### src/rtl/spi_master_ctrl_if.sv
// Handshake bundle between spi_master_ctrl, its TX/RX FIFOs and the SPI pins.
// The controller connects through the master modport; FIFO and slave models use the slave modport.
interface spi_master_ctrl_if #(
  parameter int WIDTH = 8
);
  logic             enable;
  logic [WIDTH-1:0] tx_data;
  logic             tx_empty;
  logic             tx_rd_en;
  logic [WIDTH-1:0] rx_data;
  logic             rx_full;
  logic             rx_wr_en;
  logic             done;
  logic             busy;
  logic             sclk;
  logic             mosi;
  logic             miso;
  logic             cs_n;

  modport master (
    input  enable, tx_data, tx_empty, rx_full, miso,
    output tx_rd_en, rx_data, rx_wr_en, done, busy, sclk, mosi, cs_n
  );

  modport slave (
    output enable, tx_data, tx_empty, rx_full, miso,
    input  tx_rd_en, rx_data, rx_wr_en, done, busy, sclk, mosi, cs_n
  );
endinterface

### src/rtl/spi_master_ctrl.sv
// SPI mode-0 master: pops a TX FIFO word, shifts it out MSB first while shifting
// miso in, then pushes the received word into the RX FIFO.
module spi_master_ctrl #(
  parameter int WIDTH   = 8,
  parameter int CLK_DIV = 4
) (
  input  logic              clk,
  input  logic              rst,
  spi_master_ctrl_if.master bus
);

  localparam int DIV_W = (CLK_DIV > 1) ? $clog2(CLK_DIV) : 1;
  localparam int BIT_W = $clog2(WIDTH + 1);

  typedef enum logic [1:0] {
    IDLE  = 2'd0,
    LOAD  = 2'd1,
    SHIFT = 2'd2,
    STORE = 2'd3
  } state_t;

  state_t           state_q;
  logic [DIV_W-1:0] div_cnt_q;
  logic [BIT_W-1:0] bit_cnt_q;
  logic [WIDTH-1:0] tx_shift_q;
  logic [WIDTH-1:0] rx_shift_q;
  logic [WIDTH-1:0] rx_data_q;
  logic             sclk_q;
  logic             cs_n_q;
  logic             tx_rd_en_q;
  logic             rx_wr_en_q;
  logic             done_q;

  logic start;
  logic div_tc;

  assign start  = bus.enable && !bus.tx_empty && !bus.rx_full;
  assign div_tc = (div_cnt_q == DIV_W'(CLK_DIV - 1));

  // NOTE: every register is updated with <= so all of them see the pre-edge
  // values of each other; a blocking assignment here would create ordering races.
  always_ff @(posedge clk or posedge rst) begin
    if (rst) begin
      state_q    <= IDLE;
      div_cnt_q  <= '0;
      bit_cnt_q  <= '0;
      tx_shift_q <= '0;
      rx_shift_q <= '0;
      rx_data_q  <= '0;
      sclk_q     <= 1'b0;
      cs_n_q     <= 1'b1;
      tx_rd_en_q <= 1'b0;
      rx_wr_en_q <= 1'b0;
      done_q     <= 1'b0;
    end else begin
      tx_rd_en_q <= 1'b0;
      rx_wr_en_q <= 1'b0;
      done_q     <= 1'b0;
      unique case (state_q)
        IDLE: begin
          if (start) begin
            state_q    <= LOAD;
            cs_n_q     <= 1'b0;
            tx_rd_en_q <= 1'b1;
          end
        end
        LOAD: begin
          tx_shift_q <= bus.tx_data;
          rx_shift_q <= '0;
          div_cnt_q  <= '0;
          bit_cnt_q  <= '0;
          state_q    <= SHIFT;
        end
        SHIFT: begin
          if (div_tc) begin
            div_cnt_q <= '0;
            sclk_q    <= ~sclk_q;
            if (!sclk_q) begin
              rx_shift_q <= {rx_shift_q[WIDTH-2:0], bus.miso};
            end else begin
              bit_cnt_q  <= bit_cnt_q + BIT_W'(1);
              // The last shift empties the register, so mosi idles low afterwards.
              tx_shift_q <= tx_shift_q << 1;
              if (bit_cnt_q == BIT_W'(WIDTH - 1)) begin
                state_q    <= STORE;
                rx_data_q  <= rx_shift_q;
                rx_wr_en_q <= 1'b1;
                done_q     <= 1'b1;
              end
            end
          end else begin
            div_cnt_q <= div_cnt_q + DIV_W'(1);
          end
        end
        STORE: begin
          if (start) begin
            state_q    <= LOAD;
            tx_rd_en_q <= 1'b1;
          end else begin
            state_q <= IDLE;
            cs_n_q  <= 1'b1;
          end
        end
      endcase
    end
  end

  assign bus.tx_rd_en = tx_rd_en_q;
  assign bus.rx_wr_en = rx_wr_en_q;
  assign bus.rx_data  = rx_data_q;
  assign bus.done     = done_q;
  assign bus.busy     = (state_q != IDLE);
  assign bus.sclk     = sclk_q;
  assign bus.mosi     = tx_shift_q[WIDTH-1];
  assign bus.cs_n     = cs_n_q;

endmodule

### src/flat_wrapper.sv
// flat-port wrapper written by rule: the top's interface ports become plain ports
module spi_master_ctrl_flat 
#(
  parameter int WIDTH   = 8,
  parameter int CLK_DIV = 4
)
  (clk, rst, bus_enable, bus_tx_data, bus_tx_empty, bus_rx_full, bus_miso, bus_tx_rd_en, bus_rx_data, bus_rx_wr_en, bus_done, bus_busy, bus_sclk, bus_mosi, bus_cs_n);
  spi_master_ctrl_if #(.WIDTH(WIDTH)) bus_i ();
  input  logic clk;
  input  logic rst;
  input wire logic [$bits(bus_i.enable)-1:0] bus_enable;
  input wire logic [$bits(bus_i.tx_data)-1:0] bus_tx_data;
  input wire logic [$bits(bus_i.tx_empty)-1:0] bus_tx_empty;
  input wire logic [$bits(bus_i.rx_full)-1:0] bus_rx_full;
  input wire logic [$bits(bus_i.miso)-1:0] bus_miso;
  output wire logic [$bits(bus_i.tx_rd_en)-1:0] bus_tx_rd_en;
  output wire logic [$bits(bus_i.rx_data)-1:0] bus_rx_data;
  output wire logic [$bits(bus_i.rx_wr_en)-1:0] bus_rx_wr_en;
  output wire logic [$bits(bus_i.done)-1:0] bus_done;
  output wire logic [$bits(bus_i.busy)-1:0] bus_busy;
  output wire logic [$bits(bus_i.sclk)-1:0] bus_sclk;
  output wire logic [$bits(bus_i.mosi)-1:0] bus_mosi;
  output wire logic [$bits(bus_i.cs_n)-1:0] bus_cs_n;
  assign bus_i.enable = bus_enable;
  assign bus_i.tx_data = bus_tx_data;
  assign bus_i.tx_empty = bus_tx_empty;
  assign bus_i.rx_full = bus_rx_full;
  assign bus_i.miso = bus_miso;
  assign bus_tx_rd_en = bus_i.tx_rd_en;
  assign bus_rx_data = bus_i.rx_data;
  assign bus_rx_wr_en = bus_i.rx_wr_en;
  assign bus_done = bus_i.done;
  assign bus_busy = bus_i.busy;
  assign bus_sclk = bus_i.sclk;
  assign bus_mosi = bus_i.mosi;
  assign bus_cs_n = bus_i.cs_n;
  spi_master_ctrl #(.WIDTH(WIDTH), .CLK_DIV(CLK_DIV)) u_core (.clk(clk), .rst(rst), .bus(bus_i));
endmodule
### config.mk
export PLATFORM = ihp-sg13g2
export DESIGN_NAME = spi_master_ctrl_flat
export DESIGN_NICKNAME = d
export VERILOG_FILES = /design/src/rtl/spi_master_ctrl_if.sv /design/src/rtl/spi_master_ctrl.sv /design/src/flat_wrapper.sv
export SDC_FILE = /design/constraint.sdc
export NUM_CORES = 1
export LEC_CHECK = 0
export ABC_AREA = 1
export BUFFER_PORTS_ARGS = -buffer_cell sg13g2_buf_4
export CAP_MARGIN = 20
export CORE_UTILIZATION = 40
export DETAILED_ROUTE_END_ITERATION = 10
export GPL_ROUTABILITY_DRIVEN = 0
export HOLD_SLACK_MARGIN = 0.08
export PLACE_DENSITY = 0.61
export SLEW_MARGIN = 25
export SYNTH_ARGS = -nofsm -noshare
export SYNTH_HDL_FRONTEND = slang
export SYNTH_SLANG_ARGS = --single-unit
### constraint.sdc
create_clock -name clk -period 1.4 [get_ports clk]
set_input_delay 0.28 -clock clk [delete_from_list [all_inputs] [get_ports clk]]
set_output_delay 0.28 -clock clk [all_outputs]
set_load 0.005 [all_outputs]
==> out/qor.yml, run 1 <==
ir_drop_v: 0.00620
firstDrtPassIters: 4
drv_fanout: 0
gr-total-overflow: 0
cts_setup_buffers: 0
io_buffer_count: 28
p_leak_nw: 242
area_growth_pct: 18.9
syn_nets: 197
yosysUniqueCellTypes: 20
crit_arrival_ns: 1.13
taps: 0
grtUsageTotal: 0.0494
synth_largest_area_cell: "dfrbpq_1"
critPathMaxFanout: 8
via_per_inst: 5.35
n_antenna_cell: 0
slew_violations: 0
synth.top_cell.area_share: 0.595
status: "finished, final reports clean"
p_per_area_mw_per_mm2: 541
io_pins: 29
setup_violations: 0
routed_wl_mm: 4.73
cts_root_buffer: "buf_4"
clockBufferDepth: 2
cp_num_buf_inv: 3
grt_pass1_wl_mm: 7.69
first_global_vias: 1314
hold_ws_ns: 0.229
period_needed_ns: 1.04
place_area_sq_mm: 0.00337
htreeDepth: 3
vias: 1226
post-route-drc-count: 0
die_w_microns: 121
fin_tns_setup_ns: 0
clk_pin_slew_ns: 0.04
fin_util: 0.496
clock_latency_ns: 0.23
cts_buffers: 9
cpPeakStageDelay_ns: 0.23
synth_top_cells_by_count: "dfrbpq_1 (36), nor2_1 (32), nand2_1 (28)"
final_layout_size_suffix_gt1_frac: 0.231
path_class: "flop to flop"
die_h_microns: 121
fmax_mhz: 962
worst_path_most_repeated_cell: "nand2_2"
dp_hpwl_mm: 3.57
required_ns: 1.49
wl_per_cell_microns: 20.6
drt-initial-drc-count: 59
start_util: 0.417
antenna_found_initial: 0
die-area_sq_mm: 0.0147
hold_viol_final: 0
max-cap-violations: 0
startpoint_type: "flop"
yosys_most_used_dff: "dfrbpq_1"
syn_avg_cell_area_sq_um: 16.2
multi_input_area_sq_um: 967
grt_max_degree: 9
hold_path.class: "primary input to flop"
final_antenna_net_count: 0
synth_area_sq_mm: 0.00296
cpLargestDelayFamily: "simple AND/OR/NAND/NOR gates"
postLayoutCellArea_sq_mm: 0.00353
cts_resized: 0
synth.area.top_cells: "dfrbpq_1 (59%), nor2_1 (7.8%), nand2_1 (6.9%)"
rsz0062_at_grt: "no"
cts_sinks: 36
core-area_sq_mm: 0.00711
rows: 22
cp-end-kind: "flop"
cp_cell_sequence: "inv_4, nand2_2, inv_4, nand2_2, nand2_2, buf_1, nand2_1, o21ai_1"
cts_tree: "done"
hold_buffers: 0
yosysMostFrequentCell: "dfrbpq_1"
max_slew_margin: 0.907
worst_clock_skew_ns: 0.00487
ff_latch_area_sq_mm: 0.00176
finalCritPeriodShare: 0.743
yosys_warnings: 1
fillerInstances: 420
syn_inst: 183
critical-path-slowest-cell: "dfrbpq_1"
tightest_slew_ns: 0.233
synth_seq_cells: 36
fin_nets: 241
ys_seq_area_frac: 0.595
==> power breakdown <==
group	switching, W	internal [W]
combinational	0.0000225	0.0000246
sequential	0.00000401	0.00137
clock	0.000238	0.000244
==> path summary, 6_finish.rpt <==
check | startpoint | endpoint | slack, ns | depth (start not counted)
max | u_core.state_q[0] | u_core.tx_shift_q[5] | 0.36 | 8
min reg2reg | u_core.rx_shift_q[4] | u_core.rx_shift_q[5] | 0.30 | 2
min in group asynchronous | rst | u_core.tx_shift_q[3] | 0.36 | 2
max reg2reg | u_core.state_q[0] | u_core.tx_shift_q[5] | 0.36 | 8
max in group asynchronous | rst | u_core.tx_shift_q[2] | 0.74 | 3
min | bus_miso | u_core.rx_shift_q[0] | 0.23 | 3
==> routing by layer <==
| metal | up-vias | wire, microns | global-route usage |
|---|---|---|---|
| Metal4 | 0 | 43 | 0 |
| Metal3 | 8 | 1970 | 0.0726 |
| Metal1 | 691 | - | - |
| Metal2 | 527 | 2720 | 0.132 |
| Metal5 | - | 0 | 0 |
==> worst reg2reg max path, stage delays in order, from the launching register on <==
cell and delay (ns):
dfrbpq_1 0.23, inv_4 0.04, nand2_2 0.11, inv_4 0.06, nand2_2 0.08, nand2_2 0.08, buf_1 0.17, nand2_1 0.08
o21ai_1 0.05
==> cell type report <==
cell class / instances / area share
clock buffer: 9 / 0.0371
multi-input combinational: 115 / 0.274
sequential: 36 / 0.500
timing repair buffer: 37 / 0.134
inverter: 28 / 0.0484
clock inverter: 4 / 0.00618
==> per-stage QoR <==
step	std cells	power (W)	setup WS, ns
after global placement	216	0.00144	0.431
after global routing	229	0.00197	0.253
after floorplan	183	0.00141	0.287
after detailed placement	216	0.00144	0.375
final	229	0.00191	0.360
after CTS	229	0.00192	0.359
==> cell families after synthesis <==
logic type / count (synthesis) / synth area share
AO/OA/AOI/OAI: 29 / 0.0893
flip-flops: 36 / 0.595
buffers and inverters: 32 / 0.0789
XOR/XNOR: 1 / 0.00490
AND/OR/NAND/NOR: 85 / 0.232
==> flip-flops by register name (all words and copies together), names as in the netlist <==
name,cells
u_core.bit_cnt_q,4
u_core.bus.cs_n,1
u_core.bus.rx_data,8
u_core.bus.rx_wr_en,1
u_core.bus.sclk,1
u_core.bus.tx_rd_en,1
u_core.div_cnt_q,2
u_core.rx_shift_q,8
u_core.state_q,2
u_core.tx_shift_q,8
==> layout by cell type (no fill, tap or decap) <==
master	Yosys	layout
nor2b_1	1	1
xnor2_1	1	1
a21oi_1	7	7
o21ai_1	21	21
inv_4	3	3
nor3_1	3	3
nand3_1	8	8
nand2b_2	1	1
nand2b_1	1	1
nor2_2	3	3
inv_2	1	1
nand2_1	28	28
buf_1	1	9
a22oi_1	1	1
nand2_2	8	8
buf_4	0	37
dfrbpq_1	36	36
inv_1	24	28
nor2_1	32	32
(Power assumes the default switching activity.)
==> run 2: changes to the inputs <==
- PLACE_DENSITY: 0.61 -> 0.64
- clock period: 1.4 -> 0.9 ns (I/O delays scaled with it)
==> run 2 against run 1 <==
  * The run now ends with setup timing unresolved
  * Worst setup slack worse by 0.37 ns
  * Final area increased by 13%
  * Critical path depth is the same
  * Die area did not move
  * Combinational power grew 71%
  * Global-route usage is essentially flat
  * Core utilization is 6.4 points higher
  * Highest routed layer unchanged
==> out/qor.yml, run 2 (synthesis results as in run 1) <==
grtUsageTotal: 0.0493  # -0.000142
clock_latency_ns: 0.22  # about the same
n_antenna_cell: 0  # unchanged
cts_tree: "done"
antenna_found_initial: 0  # unchanged
grt_use_metal3: 0.0719  # -0.000749
p_clk_frac: 0.249  # -0.003
final_common_cell: "buf_4"
max_slew_margin: 0.907  # about the same
violations: "setup timing"
wl_per_cell_microns: 18.5  # -10%
ir_drop_v: 0.0200  # +220%
cts_root_buffer: "buf_4"
taps: 0  # unchanged
hold_buffers: 0  # unchanged
via_per_inst: 4.95  # -7.6%
fmax_mhz: 1100  # +14%
drt-initial-drc-count: 65  # +10%
internal_power_w: 0.00257  # +56%
die_h_microns: 121  # unchanged
critPathMaxFanout: 8  # unchanged
sw_frac_of_total: 0.135  # -0.00339
crit_arrival_ns: 1.02  # -0.11 ns
htreeDepth: 3  # unchanged
worst_clock_skew_ns: 0.00269  # -0.00219 ns
first_global_vias: 1332  # +1.4%
cts_sinks: 36  # unchanged
io_buffer_count: 28  # unchanged
most-common-layout-cells: "buf_4 (38), dfrbpq_1 (33), inv_1 (25), nand2_1 (24), nor2_1 (22)"
tightest_slew_ns: 0.233  # +0.0000441 ns
slew_violations: 0  # unchanged
grt_max_degree: 9  # unchanged
area_growth_pct: 34.2
net-switching-power_w: 0.000401  # +52%
top_usage_layer: "Metal2"
status: "finished with violations"
post-route-drc-count: 0  # unchanged
die-area_sq_mm: 0.0147  # unchanged
grt_util_metal4: 0  # unchanged
hold_viol_final: 0  # unchanged
final_antenna_net_count: 0  # unchanged
start_util: 0.417  # unchanged
p_per_area_mw_per_mm2: 746  # +38%
dp_hpwl_mm: 3.51  # -1.6%
gr-total-overflow: 0  # unchanged
io_pins: 29  # unchanged
firstDrtPassIters: 4  # unchanged
fillerInstances: 402  # -4.3%
finalCritPeriodShare: 1.01  # +0.268
hold_path.class: "primary input to flop"
routed_wl_mm: 4.73  # unchanged
core-area_sq_mm: 0.00711  # unchanged
fin_nets: 267  # +11%
startpoint_type: "flop"
final_layout_size_suffix_gt1_frac: 0.349  # +0.118
fin_tns_setup_ns: -0.0107  # -0.0107 ns
rows: 22  # unchanged
clk_pin_slew_ns: 0.04  # about the same
die_w_microns: 121  # unchanged
p_seq_frac: 0.724  # about the same
drv_fanout: 0  # unchanged
p_leak_nw: 223  # -8.0%
vias: 1261  # +2.9%
grt_pass1_wl_mm: 7.79  # +1.3%
cts_buffers: 9  # unchanged
setup_slack_ns: -0.0101  # -0.370 ns
rsz0062_at_grt: "yes"
clockBufferDepth: 2  # unchanged
required_ns: 1.01  # -0.48 ns
hold_ws_ns: 0.123  # -0.106 ns
setup_violations: 2  # +2
use_metal2: 0.132  # +0.000326
period_needed_ns: 0.910  # -0.130 ns
comb_power_share: 0.027  # +0.002
path_class: "flop to flop"
max-cap-violations: 0  # unchanged
cp-end-kind: "flop"
-- run 2: cell count changes in the layout (fill, tap and decap cells not counted), moves of 3 or more --
| cell | before | now |
|---|---|---|
| buf_1 | 9 | 20 |
| buf_2 | 0 | 4 |
| buf_8 | 0 | 9 |
| dfrbpq_1 | 36 | 33 |
| dfrbpq_2 | 0 | 3 |
| inv_1 | 28 | 25 |
| inv_2 | 1 | 4 |
| nand2_1 | 28 | 24 |
| nand2_2 | 8 | 12 |
| nor2_1 | 32 | 22 |
| nor2_2 | 3 | 13 |
-- run 2: power groups by stage --
| stage | sequential (W) | combinational (W) | clock [W] |
|---|---|---|---|
| 2_1_floorplan | 0.00217 | 0.0000272 | 0 |
| 3_3_place_gp | 0.00217 | 0.0000810 | 0 |
| 3_5_place_dp | 0.00217 | 0.0000823 | 0 |
| 4_1_cts | 0.00215 | 0.0000824 | 0.000762 |
| 5_1_grt | 0.00215 | 0.0000893 | 0.000818 |
| 6_report | 0.00215 | 0.0000807 | 0.000738 |
-- run 2: worst max-delay path, stage by stage (launching register included) --
cell and delay, ns:
dfrbpq_2 0.20, inv_4 0.03, nand2_2 0.10, inv_4 0.06, nand2_2 0.08, nand2b_2 0.14, buf_8 0.10, nor2_2 0.05
nor2_2 0.03
-- run 2: metrics by stage --
step                cell area [sq um]  power, W  utilization  instances  worst slack (ns)
floorplan                        2970   0.00219            -        183            0.0529
global placement                 3520   0.00225        0.496        231           0.00355
detailed placement               3520   0.00225        0.496        231           -0.0260
CTS                              3740   0.00299        0.526        247          0.000724
global route                     3980   0.00305        0.560        255           -0.0750
finish                           3980   0.00297        0.560        255           -0.0101
-- run 2: worst paths after layout --
check | startpoint | endpoint | slack (ns) | depth (start not counted)
max | u_core.state_q[0] | u_core.bus.rx_data[0] | -0.01 | 8
min | bus_miso | u_core.rx_shift_q[0] | 0.12 | 3
max reg2reg | u_core.state_q[0] | u_core.bus.rx_data[0] | -0.01 | 8
min reg2reg | u_core.rx_shift_q[7] | u_core.bus.rx_data[7] | 0.30 | 2
max in group asynchronous | rst | u_core.bus.rx_data[7] | 0.37 | 3
min in group asynchronous | rst | u_core.rx_shift_q[1] | 0.22 | 2
-- run 2: cell type report --
cell class              count  area, sq um  area share
multi-input cells         115         1020       0.257
repair buffers             63          860       0.216
clock inverters             4         21.8     0.00547
clock buffers               9          131      0.0328
flip-flops and latches     36         1770       0.445
inverters                  28          176      0.0442
-- run 2: per-layer routing --
metal	vias up	routed length, microns
Metal5	-	0
Metal3	8	1860
Metal2	507	2840
Metal4	0	21
Metal1	746	-
-- run 2: timing repair --
item | 4_1_cts | 5_1_grt
cloned | 0 | 0
resized for setup | 4 | 32
pin swaps | 1 | 8
setup endpoints to repair | 21 | 28
setup buffers | 4 | 8
==> run 3: changes to the inputs <==
--- a/config.mk
+++ b/config.mk
@@ -9,4 +9,5 @@
 export BUFFER_PORTS_ARGS = -buffer_cell sg13g2_buf_4
 export CAP_MARGIN = 20
+export CORE_ASPECT_RATIO = 1.2
 export CORE_UTILIZATION = 40
 export DETAILED_ROUTE_END_ITERATION = 10
==> constraint.sdc (replaced) <==
create_clock -name clk -period 0.9 [get_ports clk]
set_input_delay 0.18 -clock clk [delete_from_list [all_inputs] [get_ports clk]]
set_output_delay 0.18 -clock clk [all_outputs]
set_load 0.01 [all_outputs]
==> run 3 against run 2 <==
  * The flow still finishes with violations (setup timing)
  * Global-route usage fell by 0.12 points
  * Critical path depth fell by 1
  * Die area rose by 0.17%
  * Combinational power fell by 9.0%
  * Total power fell by 0.14%
  * Clock power rose by 0.7%
  * Routed wire length fell by 2.5%
  * Core utilization fell by 2.0 points
  * Final cell count fell by 1.6%
  * Clock skew barely moved
  * Critical endpoint is now u_core.rx_shift_q[6]
  * Largest power group unchanged
==> out/qor.yml, run 3 (synthesis results as in run 1) <==
status: "finished with violations"
violations: "setup timing"
cts_root_buffer: "buf_4"
finalCritPeriodShare: 1.01  # -0.00145
io_pins: 29  # unchanged
drv_fanout: 0  # unchanged
drt-initial-drc-count: 50  # -23%
htreeDepth: 3  # unchanged
worst_clock_skew_ns: 0.00260  # -0.0000828 ns
final_layout_size_suffix_gt1_frac: 0.275  # -0.0741
vias: 1285  # +1.9%
period_needed_ns: 0.909  # -0.00131 ns
cp_cell_sequence: "inv_4, nand2_2, buf_4, nor2_2, nand2_2, buf_1, o21ai_1"
die-area_sq_mm: 0.0147  # +0.17%
dr_wl_metal3_mm: 1.90  # +2.0%
wl_per_cell_microns: 18.4  # -0.96%
ir_drop_v: 0.00744  # -63%
worstReg2RegEnd: "u_core.rx_shift_q[6]"
first_global_vias: 1367  # +2.6%
start_util: 0.418  # +0.000427
tightest_slew_ns: 0.217  # -0.0161 ns
post-route-drc-count: 0  # unchanged
wl_metal2_mm: 2.70  # -5.1%
startpoint_type: "flop"
clockBufferDepth: 2  # unchanged
critPathMaxFanout: 7  # -1
max-cap-violations: 0  # unchanged
r2r-start: "u_core.state_q[0]"
hold_buffers: 0  # unchanged
grt_max_degree: 9  # unchanged
fmax_mhz: 1100  # +0.14%
worst_path_most_repeated_cell: "nand2_2"
antenna_found_initial: 0  # unchanged
cp-end-kind: "flop"
reg2reg_slack_ns: -0.009  # about the same
final_common_cell: "buf_4"
slew_violations: 0  # unchanged
area_growth_pct: 29.3
taps: 0  # unchanged
hp-start: "bus_miso"
routed_wl_mm: 4.61  # -2.5%
cpPeakStageDelay_ns: 0.20  # about the same
wl_metal4_microns: 9  # -57%
rsz0062_at_grt: "yes"
p_per_area_mw_per_mm2: 773  # +3.6%
crit_arrival_ns: 1.00  # -0.02 ns
setup_slack_ns: -0.00879  # +0.00131 ns
gr-total-overflow: 0  # unchanged
p_leak_nw: 225  # +1.0%
fin_nets: 263  # -1.5%
cts_tree: "done"
fin_util: 0.540  # -0.0199
clk_pin_slew_ns: 0.04  # about the same
firstDrtPassIters: 3  # -1
die_h_microns: 129  # +6.8%
hold_path.class: "primary input to flop"
grtUsageTotal: 0.0481  # -0.00122
hold_depth: 3  # unchanged
hold_ws_ns: 0.124  # +0.00158 ns
path_class: "flop to flop"
dp_hpwl_mm: 3.44  # -2.0%
cts_sinks: 36  # unchanged
die_w_microns: 114  # -6.2%
via_per_inst: 5.12  # +3.5%
n_antenna_cell: 0  # unchanged
rows: 24  # +9.1%
critical-path-slowest-cell: "dfrbpq_2"
instances_no_fill: 251  # -1.6%
hold_viol_final: 0  # unchanged
max_slew_margin: 0.913  # +0.00644
grt_pass1_wl_mm: 7.57  # -2.8%
io_buffer_count: 28  # unchanged
setup_violations: 1  # -1
most-common-layout-cells: "buf_4 (40), dfrbpq_1 (35), nor2_1 (32), nand2_1 (28), inv_1 (26)"
clock_latency_ns: 0.22  # about the same
core-area_sq_mm: 0.00710  # -0.10%
final_antenna_net_count: 0  # unchanged
reg2regPathDepth: 7  # -1
fillerInstances: 419  # +4.2%
required_ns: 1.00  # about the same
place_inst: 231  # unchanged
cts_buffers: 9  # unchanged
whs_endpoint: "u_core.rx_shift_q[0]"
fin_tns_setup_ns: -0.00879  # +0.00189 ns
## run 3: worst max-delay path, delay by kind of cell (launching register included)
kind	cells	cell delay, ns
AO/OA/AOI/OAI	1	0.07
AND/OR/NAND/NOR	3	0.27
buffers and inverters	3	0.24
flip-flops	1	0.20
## run 3: through the flow
step	setup slack [ns]	power, W	instance area, sq um
2_1_floorplan	0.0529	0.00219	2970
3_3_place_gp	0.00104	0.00224	3550
3_5_place_dp	0.00266	0.00224	3550
4_1_cts	-0.00618	0.00299	3720
5_1_grt	-0.0613	0.00306	3830
6_report	-0.00879	0.00296	3830
## run 3: final cells by class
| cell class | count | area (sq um) | area share |
|---|---|---|---|
| Timing Repair Buffer | 59 | 771 | 0.201 |
| Clock buffer | 9 | 131 | 0.0341 |
| Sequential cell | 36 | 1770 | 0.460 |
| Clock inverter | 4 | 21.8 | 0.00568 |
| Inverter | 28 | 174 | 0.0454 |
| Multi-Input combinational cell | 115 | 971 | 0.253 |
## run 3: worst max-delay path by stage
stage | startpoint | slack [ns] | end | cells after the start
finish | u_core.state_q[0] | -0.009 | u_core.rx_shift_q[6] | 7
global route | u_core.state_q[0] | -0.06 | u_core.rx_shift_q[4] | 7
CTS | u_core.state_q[0] | -0.006 | bus_busy | 4
detailed placement | u_core.state_q[0] | 0.003 | u_core.tx_shift_q[4] | 8
global placement | u_core.state_q[0] | 0.001 | u_core.tx_shift_q[1] | 8
floorplan | u_core.state_q[0] | 0.05 | u_core.bus.rx_data[0] | 7
## run 3: where the power goes
| part | switching, W | total, W | internal, W |
|---|---|---|---|
| registers | 0.00000645 | 0.00215 | 0.00214 |
| clock network | 0.000364 | 0.000743 | 0.000379 |
| logic | 0.0000339 | 0.0000734 | 0.0000394 |
## run 3: per-layer routing
layer   global-route usage  vias to the layer above  share of wire
Metal1                   -                      734              -
Metal2               0.122                      547           0.59
Metal3              0.0761                        4           0.41
Metal4                   0                        0         0.0020
Metal5                   0                        -              0
## run 3: what timing repair did
action	in CTS	in global routing
setup buffers	2	5
setup endpoints to repair	12	26
gates resized for setup	2	7
pin swaps	0	7
